[src/rtl/led_pwm.sv]
// rtl/led_pwm.sv - LED PWM driver with synchronised on/off request and optional brightness fade
// Fade ramping is compiled in with `define LED_PWM_FADE_EN; otherwise brightness snaps to target each period.
module led_pwm #(
  parameter int PRESCALE  = 390,
  parameter int FADE_STEP = 4
) (
  input  logic       CLK,
  input  logic       RST_N,
  input  logic       LED_IN,
  input  logic [7:0] DUTY,
  output logic       LED_OUT,
  output logic       BUSY
);

  localparam int PW = (PRESCALE > 1) ? $clog2(PRESCALE) : 1;
  localparam logic [PW-1:0] PRE_MAX = PW'(PRESCALE - 1);

  if (PRESCALE < 1 || FADE_STEP < 1) begin : g_bad_param
    $error("led_pwm: PRESCALE and FADE_STEP must be at least 1");
  end

  logic          lin_m;
  logic          lin_s;
  logic [PW-1:0] pre;
  logic [7:0]    pwm_cnt;
  logic [7:0]    level;
  logic [7:0]    target;
  logic          tick;
  logic          wrap;

  assign tick   = (pre == PRE_MAX);
  assign wrap   = tick && (pwm_cnt == 8'hFF);
  assign target = lin_s ? DUTY : 8'd0;

  always_ff @(posedge CLK or negedge RST_N) begin
    if (!RST_N) begin
      lin_m <= 1'b0;
      lin_s <= 1'b0;
    end else begin
      lin_m <= LED_IN;
      lin_s <= lin_m;
    end
  end

  always_ff @(posedge CLK or negedge RST_N) begin
    if (!RST_N) begin
      pre     <= '0;
      pwm_cnt <= 8'd0;
    end else begin
      pre <= tick ? '0 : pre + 1'b1;
      if (tick) pwm_cnt <= pwm_cnt + 8'd1;
    end
  end

  // level only moves at wrap, so the compare never sees a mid-period change
  always_ff @(posedge CLK or negedge RST_N) begin
    if (!RST_N) LED_OUT <= 1'b0;
    else        LED_OUT <= (pwm_cnt < level);
  end

`ifdef LED_PWM_FADE_EN
  localparam int SW = (FADE_STEP > 1) ? $clog2(FADE_STEP) : 1;
  localparam logic [SW-1:0] STEP_MAX = SW'(FADE_STEP - 1);

  typedef enum logic [1:0] {IDLE, UP, DOWN} state_t;

  state_t        state;
  logic [SW-1:0] step_cnt;

  always_ff @(posedge CLK or negedge RST_N) begin
    if (!RST_N) begin
      state    <= IDLE;
      step_cnt <= '0;
      level    <= 8'd0;
      BUSY     <= 1'b0;
    end else if (wrap) begin
      case (state)
        IDLE: begin
          step_cnt <= '0;
          if (level < target) begin
            state <= UP;
            BUSY  <= 1'b1;
          end else if (level > target) begin
            state <= DOWN;
            BUSY  <= 1'b1;
          end
        end
        UP: begin
          if (target < level) begin
            state    <= DOWN;
            step_cnt <= '0;
          end else if (target == level) begin
            state    <= IDLE;
            BUSY     <= 1'b0;
            step_cnt <= '0;
          end else if (step_cnt == STEP_MAX) begin
            level    <= level + 8'd1;
            step_cnt <= '0;
            if (level + 8'd1 == target) begin
              state <= IDLE;
              BUSY  <= 1'b0;
            end
          end else begin
            step_cnt <= step_cnt + 1'b1;
          end
        end
        DOWN: begin
          if (target > level) begin
            state    <= UP;
            step_cnt <= '0;
          end else if (target == level) begin
            state    <= IDLE;
            BUSY     <= 1'b0;
            step_cnt <= '0;
          end else if (step_cnt == STEP_MAX) begin
            level    <= level - 8'd1;
            step_cnt <= '0;
            if (level - 8'd1 == target) begin
              state <= IDLE;
              BUSY  <= 1'b0;
            end
          end else begin
            step_cnt <= step_cnt + 1'b1;
          end
        end
        default: begin
          state    <= IDLE;
          BUSY     <= 1'b0;
          step_cnt <= '0;
        end
      endcase
    end
  end
`else
  always_ff @(posedge CLK or negedge RST_N) begin
    if (!RST_N) begin
      level <= 8'd0;
      BUSY  <= 1'b0;
    end else begin
      BUSY <= 1'b0;
      if (wrap) level <= target;
    end
  end
`endif

endmodule

[config.mk]
export PLATFORM = ihp-sg13g2
export DESIGN_NAME = led_pwm
export DESIGN_NICKNAME = d
export VERILOG_FILES = /design/src/rtl/led_pwm.sv
export SDC_FILE = /design/constraint.sdc
export NUM_CORES = 1
export LEC_CHECK = 0
export BUFFER_PORTS_ARGS = -buffer_cell sg13g2_buf_2
export CAP_MARGIN = 15
export CORE_MARGIN = 22
export CORE_UTILIZATION = 41
export CTS_BUF_LIST = sg13g2_buf_4 sg13g2_buf_8
export DETAILED_ROUTE_END_ITERATION = 6
export PLACE_DENSITY = 0.6
export SLEW_MARGIN = 20
export SYNTH_ARGS = -nofsm -noshare
export SYNTH_HDL_FRONTEND = slang
export SYNTH_SLANG_ARGS = --single-unit
[constraint.sdc]
create_clock -name CLK -period 1.64 [get_ports CLK]
set_input_delay 0.164 -clock CLK [delete_from_list [all_inputs] [get_ports CLK]]
set_output_delay 0.164 -clock CLK [all_outputs]
set_load 0.005 [all_outputs]
# Word-level counts from Yosys, hierarchy flattened
# Index checks and enable logic that the tools add are counted.
[op_classes]
addsub = 2
magnitude_cmp = 1
n_eq_ne = 2
n_mux = 2
n_reduce_logical = 1
[ops]
columns = ["cell", "n"]
rows = [
  ["adder 9 x 1 -> 9 bit, second input constant", 1],
  ["== test 9 bit, second input constant", 1],
  ["2-to-1 mux 9 bit", 1],
  ["adder 8 x 1 -> 8 bit, second input constant", 1],
  ["== test 8 bit, second input constant", 1],
  ["< comparator 8 bit", 1],
  ["2-to-1 mux 8 bit", 1],
  ["logical AND 1 bit", 1],
]
[word_totals]
register_bits = 28
inputBits = 11
out_inout_bits = 2
word_cells = 14

# Longest topological paths before layout
# Gate-level depths: netlist of run 1.
[depth]
ltp_word = 2
depth_mapped = 7

# Worst setup path after synthesis of run 1
# OpenSTA, ideal clock, no wires.
[synth_timing]
path_kind = "register to register"
start = "register pwm_cnt[2]"
end = "register level[0]"
setup_time_ns = 0.127
t_arrival_ns = 0.950
required_ns = 1.513
slack_ns = 0.563
stages_incl_launch_ff = 7
path_buffers = 2
cell_sequence = "dfrbpq_1 and4_1 and4_1 nand4_1 buf_4 buf_16 o21ai_1"
[synth_via]
elab_chain_len = 2
[synth_lines]
columns = ["element", "line_no", "rtl"]
rows = [
  ["start: declaration", "25", "logic [7:0] pwm_cnt;"],
  ["start signal: assignment", "51", "if (tick) pwm_cnt <= pwm_cnt + 8'd1;"],
  ["== test 8 bit", "32", "assign wrap = tick && (pwm_cnt == 8'hFF);"],
  ["logical AND 1 bit", "32", ""],
  ["end signal: assignment", "141", "if (wrap) level <= target;"],
  ["end: declaration", "26", "logic [7:0] level;"],
]
# No other way between the ends.
# A chain may end at the register's enable or synchronous reset.

# Worst setup path in the final report of run 1
[layout_timing]
start = "register pwm_cnt[1]"
end = "register level[3]"
# Same word-level chain as after synthesis.

==> results of run 1 <==
[state kept, by name (all words and copies together) (netlist names)]
name	cells
lin_m	1
pwm_cnt	8
lin_s	1
pre	9
level	8
LED_OUT	1
[per-layer routing]
layer / GRT usage [%] / wire length, um / up-vias
Metal1: - / - / 495
Metal5: 0 / 0 / -
Metal4: 0 / 19 / 0
Metal2: 8.81 / 1800 / 426
Metal3: 5.58 / 1410 / 4
[layout make-up]
type                    instances  area [sq um]  area share (%)
tie cells                       1          7.26           0.283
multi-input cells              92           924            36.1
clock buffers                   5          72.6            2.83
inverters                       6          32.7            1.28
repair buffers                 18           152            5.95
flip-flops and latches         28          1370            53.6
[cell families (layout without fill, tap and decap cells)]
kind of cell | Yosys count | count (layout) | share of synthesized area, %
compound gates | 22 | 22 | 8.83
buf+inv | 10 | 29 | 5.09
other cells | 1 | 1 | 0.299
flops | 28 | 28 | 56.5
xor+xnor | 15 | 15 | 8.98
simple gates | 55 | 55 | 20.3
[worst max-delay path, delay by kind of cell, from the launching register on]
kind	cells	cell delay, ns
AO/OA/AOI/OAI	1	0.10
buffers and inverters	1	0.21
flip-flops	1	0.24
AND/OR/NAND/NOR	3	0.75
[report_power, final]
part           switching, mW  internal, mW  total (mW)
combinational         0.0121       0.00860      0.0207
clock                  0.132         0.113       0.245
sequential           0.00158         0.879       0.881
total                  0.146          1.00        1.15
[per-stage QoR]
stage / worst slack (ns) / std cells / cell area (sq um) / hold slack (ns) / total power, mW
2_1_floorplan: 0.563 / 131 / 2430 / 0.184 / 0.895
3_3_place_gp: 0.294 / 145 / 2490 / 0.187 / 0.913
3_5_place_dp: 0.216 / 145 / 2490 / 0.190 / 0.914
4_1_cts: 0.193 / 150 / 2560 / 0.0470 / 1.16
5_1_grt: 0.0679 / 150 / 2560 / 0.0358 / 1.18
6_report: 0.211 / 150 / 2560 / 0.0570 / 1.15
[cells in the final DEF, fill, tap and decap left out]
master / instances
nand2_1: 25
or2_1: 1
nor2_1: 2
nand2b_1: 7
buf_2: 12
nand4_1: 2
and2_1: 4
nor2b_1: 5
dfrbpq_1: 28
a21o_1: 1
and4_1: 4
nor4_2: 1
xor2_1: 5
tielo: 1
and3_1: 1
buf_4: 5
a21oi_1: 8
xnor2_1: 10
o21ai_1: 11
buf_1: 6
nand3_1: 3
a221oi_1: 2
inv_1: 6
[path summary, 6_finish.rpt]
path                            slack (ns)          to  depth (start not counted)
max in group asynchronous             1.03  pwm_cnt[7]                          3
worst min register to register        0.20       lin_s                          0
min in group asynchronous             0.18      pre[7]                          1
worst max-delay path                  0.21    level[3]                          5
worst min-delay path                  0.06       lin_m                          1
worst max register to register        0.21    level[3]                          5
==> reports/summary.txt, run 1 <==
TritonCTS Buffers -> 5
detailed-route wire length -> 3240 um
CP endpoint kind -> flip-flop
final HPWL from detailed placement -> 2510 um
CTS H-Tree Depth -> 2
antenna viol nets, final -> 0
Critical Setup Path Class -> reg2reg
critical path launch point type -> flip-flop
share of the synthesized area in the top cell type -> 56.5%
post-synthesis to final-layout area growth -> 5.53%
Arrival @ worst endpoint -> 1.49 ns
all-layer global routing usage -> 3.49%
die span in y -> 121 um
number of global-route vias before repair -> 987
total of max-cap violations -> 0
number of buffers on the longest clock path -> 2
Resized cells post-CTS -> 0
clock transition time at the flip-flop clock pins of the worst setup and hold paths -> 0.05 ns
number of pins with negative max-slew slack in the final report -> 0
number of hold violations in the final report -> 0
post-synthesis average cell area -> 18.5 sq um
Post-Syn Area -> 2430 sq um
number of different library cells in the post-synthesis netlist -> 24
total number of vias -> 925
Initial Utilization -> 41.8%
min Tclk post-route -> 1.43 ns
pins over their fanout limit -> 0
number of placement rows -> 20
launching instance or port of the critical path -> pwm_cnt[1]
clock root buffer -> buf_4
class of the worst hold path -> in2reg
Iter 0 DRT Violations -> 28
relative max-transition margin -> 84.1%
RSZ-0062 raised after global routing -> no
worst IR drop on VDD -> 0.00308 V
slew at the pin with the worst max-slew slack -> 0.398 ns
upper clock frequency limit -> 0.700 GHz
Overflow after GRT -> 0
Crit path top cell by count -> and4_1
most used standard cell by instance count after synthesis -> dfrbpq_1
number of design rule violations left after detail routing -> 0
Crit Reg-Reg Startpoint -> pwm_cnt[1]
Area contributors post-synth -> dfrbpq_1 57%, nand2_1 7.5%, xnor2_1 6.0%
Yosys warning total -> 1
dominant register cell in the synthesized netlist -> dfrbpq_1
cell types with the highest counts after synthesis -> 28 x dfrbpq_1, 25 x nand2_1, 11 x o21ai_1
standard cell with the maximum stage delay on the critical path -> nand4_1
status -> completed
final setup violating endpoints -> 0
clock network latency to the later pin of the worst-skew pair -> 0.19 ns
leakage component of the power -> 213 nW
CP Data Required Time -> 1.70 ns
Layout Nets -> 163
TritonCTS clock tree -> built
number of well-tap cells placed -> 0
length of the first detailed-routing pass in iterations -> 3
weighted congestion reported at the end of routability-driven placement -> 0.479
crit path max fanout -> 8
Post-Synthesis Cells -> 131
net count of the mapped netlist -> 142
power density relative to cell area -> 448 nW/um^2
number of antenna violations at the first check in global routing -> 0
area of the core -> 5810 sq um
wire length of the first global-routing pass -> 5490 um
CTS sink cnt -> 28
vias per cell -> 6.17
biggest area consumer among synthesized cells -> dfrbpq_1
number of top-level pins -> 13
portion of the post-synthesis area used by sequential elements -> 56.5%
buffers added on ports -> 11
worst clock skew -> 0.00186 ns
routed length per placed instance -> 21.6 um
end-of-flow core utilization -> 44.1%
number of hold-repair buffers added at the cts stage -> 0
pin count of the biggest net entering global routing -> 9
share of layout cells above drive strength 1 -> 12.0%
filler instances -> 362
final worst path period share -> 87.1%
biggest cell delay along the critical path -> 0.36 ns
Setup Total Neg Slack -> 0 ns
count of buffers added by post-CTS timing repair for setup -> 0
worst-path cell chain -> and4_1 > and4_1 > nand4_1 > buf_2 > o21ai_1
launch instance of the worst min-delay path -> LED_IN
number of synthesized register bits -> 28
die width -> 121 um
antenna cell count -> 0
Die Area -> 14600 sq um
(Power assumes the default switching activity.)
==> inputs of run 2 (changes only) <==
- MAX_ROUTING_LAYER: unset -> Metal4
==> run 2 against run 1 <==
Compared with the run above: die area is the same; via count shrank 0.11%; setup slack gained 0.0034 ns; clock power is essentially flat; count of clock-buffer cells in the layout is the same; fmax grew 0.24%; critical path depth is the same; first-iteration DRC count grew 11%; critical endpoint unchanged.
==> reports/summary.txt, run 2 (synthesis results as in run 1) <==
wire length of the first global-routing pass -> 5500 um
TritonCTS clock tree -> built
relative max-transition margin -> 84.2%
commonest cells after routing, fill and taps aside -> 28 x dfrbpq_1, 25 x nand2_1, 12 x buf_2
length of the first detailed-routing pass in iterations -> 3
die span in y -> 121 um
total number of vias -> 924
Initial Utilization -> 41.8%
Hold Slack -> 0.0564 ns
Arrival @ worst endpoint -> 1.49 ns
antenna cell count -> 0
worst IR drop on VDD -> 0.00308 V
class of the worst hold path -> in2reg
all-layer global routing usage -> 4.89%
crit path max fanout -> 8
critical path launch point type -> flip-flop
Overflow after GRT -> 0
commonest non-fill, non-tap cell in the layout -> dfrbpq_1
pins over their fanout limit -> 0
clock transition time at the flip-flop clock pins of the worst setup and hold paths -> 0.05 ns
leakage component of the power -> 213 nW
largest register by flop count -> pre
detailed-route wire length -> 3220 um
TritonCTS Buffers -> 5
CP Data Required Time -> 1.70 ns
final setup violating endpoints -> 0
Setup Total Neg Slack -> 0 ns
total of max-cap violations -> 0
status -> completed
die width -> 121 um
upper clock frequency limit -> 0.702 GHz
number of global-route vias before repair -> 993
number of design rule violations left after detail routing -> 0
number of top-level pins -> 13
slew at the pin with the worst max-slew slack -> 0.397 ns
number of antenna violations at the first check in global routing -> 0
final HPWL from detailed placement -> 2510 um
Iter 0 DRT Violations -> 31
clock network latency to the later pin of the worst-skew pair -> 0.19 ns
area of the core -> 5810 sq um
Layout Nets -> 163
routed length per placed instance -> 21.5 um
Critical Setup Path Class -> reg2reg
Die Area -> 14600 sq um
count of buffers added by post-CTS timing repair for setup -> 0
largest registers in the final layout -> pre: 9 flops, level: 8 flops, pwm_cnt: 8 flops
number of well-tap cells placed -> 0
pin count of the biggest net entering global routing -> 9
weighted congestion reported at the end of routability-driven placement -> 0.589
RSZ-0062 raised after global routing -> no
CTS sink cnt -> 28
number of hold-repair buffers added at the cts stage -> 0
number of hold violations in the final report -> 0
flip-flop count of the largest register after layout -> 9
power density relative to cell area -> 448 nW/um^2
number of placement rows -> 20
number of buffers on the longest clock path -> 2
min Tclk post-route -> 1.43 ns
share of layout cells above drive strength 1 -> 12.0%
CP endpoint kind -> flip-flop
Resized cells post-CTS -> 0
post-synthesis to final-layout area growth -> 5.53%
final worst path period share -> 86.9%
worst clock skew -> 0.00165 ns
CTS H-Tree Depth -> 2
clock root buffer -> buf_4
buffers added on ports -> 11
number of pins with negative max-slew slack in the final report -> 0
vias per cell -> 6.16
antenna viol nets, final -> 0
-- run 2: stage by stage --
stage	instances	power (mW)	instance area (sq um)	worst slack [ns]	utilization, %
6_report	150	1.15	2560	0.215	44.1
5_1_grt	150	1.18	2560	0.0679	44.1
4_1_cts	150	1.16	2560	0.193	44.1
3_5_place_dp	145	0.914	2490	0.216	42.8
3_3_place_gp	145	0.913	2490	0.294	42.8
2_1_floorplan	131	0.895	2430	0.563	-
-- run 2: per-layer routing --
metal	track usage [%]	routed length, um	vias to the layer above
Metal1	-	-	495
Metal2	8.85	1780	421
Metal3	5.58	1410	8
Metal4	0	27	0
Metal5	-	0	-
-- run 2: power breakdown --
group	internal (mW)	switching [mW]
clock	0.113	0.131
sequential	0.879	0.00158
combinational	0.00860	0.0121
-- run 2: worst paths after layout --
kind	from	end	slack, ns	cells past startpoint
max in group asynchronous	RST_N	pwm_cnt[4]	1.03	3
max reg2reg	pwm_cnt[1]	level[3]	0.21	5
max	pwm_cnt[1]	level[3]	0.21	5
min	LED_IN	lin_m	0.06	1
min in group asynchronous	RST_N	pre[7]	0.18	1
min reg2reg	lin_m	lin_s	0.20	0
-- run 2: worst max-delay path, stage by stage (launching register included) --
cell      delay, ns
dfrbpq_1       0.24
and4_1         0.20
and4_1         0.19
nand4_1        0.36
buf_2          0.21
o21ai_1        0.10
-- run 2: area by class of cell --
type | count | area (sq um)
Clock buffer | 5 | 72.6
Fill cell | 362 | 3250
Inverter | 6 | 32.7
Multi-Input combinational cell | 92 | 924
Sequential cell | 28 | 1370
Tie cell | 1 | 7.26
Timing Repair Buffer | 18 | 152
==> inputs of run 3 (changes only) <==
- ABC_AREA: unset -> 1
- GPL_TIMING_DRIVEN: unset -> 0
==> run 3 against run 2 <==
Compared with the run above: cell count rose by 17%; largest power group unchanged; sequential power about the same; critical endpoint is now pwm_cnt[2]; non-clock buffer count grew 2; register-to-register slack better by 0.12 ns; critical path type unchanged; global-route usage increased by 0.22 points; wire length is 7.5% higher; core utilization increased by 2.0 points.
==> reports/summary.txt, run 3 <==
status -> completed
dominant register cell in the synthesized netlist -> dfrbpq_1
Overflow after GRT -> 0
most used standard cell by instance count after synthesis -> nand2_1
commonest cells after routing, fill and taps aside -> 40 x nand2_1, 28 x dfrbpq_1, 17 x nor2_1
routed length per placed instance -> 19.8 um
die span in y -> 121 um
Global Route Metal2 Usage -> 8.13%
cell depth of the worst flop-to-flop path -> 8
Post-Syn Area -> 2450 sq um
total of max-cap violations -> 0
number of antenna violations at the first check in global routing -> 0
Arrival @ worst endpoint -> 1.38 ns
Post-Synthesis Cells -> 152
clock root buffer -> buf_4
min Tclk post-route -> 1.30 ns
number of different library cells in the post-synthesis netlist -> 20
busiest metal layer after global routing -> Metal2
clock network latency to the later pin of the worst-skew pair -> 0.20 ns
relative max-transition margin -> 88.4%
share of layout cells above drive strength 1 -> 10.9%
CP Data Required Time -> 1.72 ns
critical path launch point type -> flip-flop
Die Area -> 14700 sq um
share of the synthesized area in the top cell type -> 56.0%
Critical Setup Path Class -> reg2reg
TritonCTS Buffers -> 5
net count of the mapped netlist -> 163
clock transition time at the flip-flop clock pins of the worst setup and hold paths -> 0.05 ns
worst IR drop on VDD -> 0.00339 V
number of hold violations in the final report -> 0
upper clock frequency limit -> 0.767 GHz
number of global-route vias before repair -> 1059
commonest non-fill, non-tap cell in the layout -> nand2_1
flop2flop setup slack -> 0.34 ns
Crit Reg-Reg Startpoint -> pre[0]
reg2reg end -> pwm_cnt[2]
launch instance of the worst min-delay path -> LED_IN
Iter 0 DRT Violations -> 17
post-synthesis to final-layout area growth -> 9.10%
number of well-tap cells placed -> 0
detailed-route wire length -> 3470 um
portion of the post-synthesis area used by sequential elements -> 56.0%
number of pins with negative max-slew slack in the final report -> 0
Layout Nets -> 188
Resized cells post-CTS -> 0
slew at the pin with the worst max-slew slack -> 0.291 ns
weighted congestion reported at the end of routability-driven placement -> 0.644
number of placement rows -> 20
length of the first detailed-routing pass in iterations -> 3
vias per cell -> 5.49
CTS H-Tree Depth -> 2
die width -> 121 um
Metal3 layer usage reported by global route -> 6.66%
final setup violating endpoints -> 0
all-layer global routing usage -> 5.11%
wire length of the first global-routing pass -> 5870 um
class of the worst hold path -> in2reg
number of hold-repair buffers added at the cts stage -> 0
worst hold stages -> 1
cell types with the highest counts after synthesis -> 40 x nand2_1, 28 x dfrbpq_1, 17 x nor2_1
largest register by flop count -> pre
CP endpoint kind -> flip-flop
leakage component of the power -> 204 nW
end-of-flow core utilization -> 46.1%
power density relative to cell area -> 432 nW/um^2
antenna cell count -> 0
count of buffers added by post-CTS timing repair for setup -> 0
pins over their fanout limit -> 0
Area contributors post-synth -> dfrbpq_1 56%, nand2_1 12%, xnor2_1 6.5%
Post-Layout Cell Count -> 175
RSZ-0062 raised after global routing -> no
flip-flop count of the largest register after layout -> 9
number of design rule violations left after detail routing -> 0
area of the core -> 5810 sq um
worst clock skew -> 0.00336 ns
number of top-level pins -> 13
Initial Utilization -> 42.2%
number of synthesized register bits -> 28
CTS sink cnt -> 28
antenna viol nets, final -> 0
total number of vias -> 960
final worst path period share -> 79.5%
biggest area consumer among synthesized cells -> dfrbpq_1
final HPWL from detailed placement -> 2720 um
TritonCTS clock tree -> built
crit path max fanout -> 6
Placed Cells -> 170
minimum setup slack after placement -> 0.326 ns
post-synthesis average cell area -> 16.1 sq um
largest registers in the final layout -> pre: 9 flops, level: 8 flops, pwm_cnt: 8 flops
post-layout worst setup margin -> 0.337 ns
Hold Path End -> lin_m
Setup Total Neg Slack -> 0 ns
Metal4 Use GR -> 0%
pin count of the biggest net entering global routing -> 9
number of buffers on the longest clock path -> 2
Yosys warning total -> 1
buffers added on ports -> 11
[run 3: routing by layer]
layer / vias to the layer above / wire length [um]
Metal1: 547 / -
Metal2: 413 / 1660
Metal3: 0 / 1810
Metal4: 0 / 0
Metal5: - / 0
[run 3: critical path: stages, from the launching register on]
cell      delay (ns)
dfrbpq_1        0.22
inv_1           0.05
nor2_1          0.10
nand2_1         0.07
nor2_1          0.07
nand3_1         0.26
inv_1           0.17
nand3_1         0.14
xnor2_1         0.12
[run 3: kinds of logic (layout without fill, tap and decap cells)]
| logic type | Yosys count | count (layout) | synth area share, % |
|---|---|---|---|
| buffers and inverters | 18 | 41 | 4.15 |
| and+or+nand+nor | 85 | 85 | 29.2 |
| xor gates and xnor gates | 13 | 13 | 7.70 |
| AOI/OAI and AO/OA | 7 | 7 | 2.74 |
| DFF | 28 | 28 | 56.0 |
| other | 1 | 1 | 0.296 |
[run 3: area by class of cell]
| cell class | count | area (sq um) |
|---|---|---|
| inverters | 16 | 87.1 |
| multi-input cells | 105 | 971 |
| clock buffers | 5 | 72.6 |
| tie cells | 1 | 7.26 |
| fillers | 361 | 3130 |
| flip-flops and latches | 28 | 1370 |
| plain buffers | 2 | 14.5 |
| repair buffers | 18 | 151 |
[run 3: report_power, final]
group	internal (mW)	switching [mW]	total, mW
registers	0.879	0.00164	0.881
clock network	0.113	0.136	0.249
logic	0.0123	0.0124	0.0248
total	1.00	0.150	1.15
[run 3: metrics by stage]
step | total power, mW | instance area [sq um] | hold WS (ns)
detailed placement | 0.917 | 2600 | 0.186
global placement | 0.914 | 2550 | 0.190
finish | 1.15 | 2670 | 0.0527
floorplan | 0.898 | 2450 | 0.184
global route | 1.19 | 2670 | 0.0319
CTS | 1.16 | 2670 | 0.0449
[run 3: worst max-delay path by stage]
stage	startpoint	end	slack [ns]	depth (start not counted)
finish	pre[0]	pwm_cnt[2]	0.34	8
CTS	pre[0]	pwm_cnt[2]	0.31	8
floorplan	pwm_cnt[2]	level[0]	0.57	7
global route	pre[0]	pwm_cnt[2]	0.11	8
global placement	pwm_cnt[2]	level[0]	0.34	7
detailed placement	pwm_cnt[2]	level[0]	0.33	8
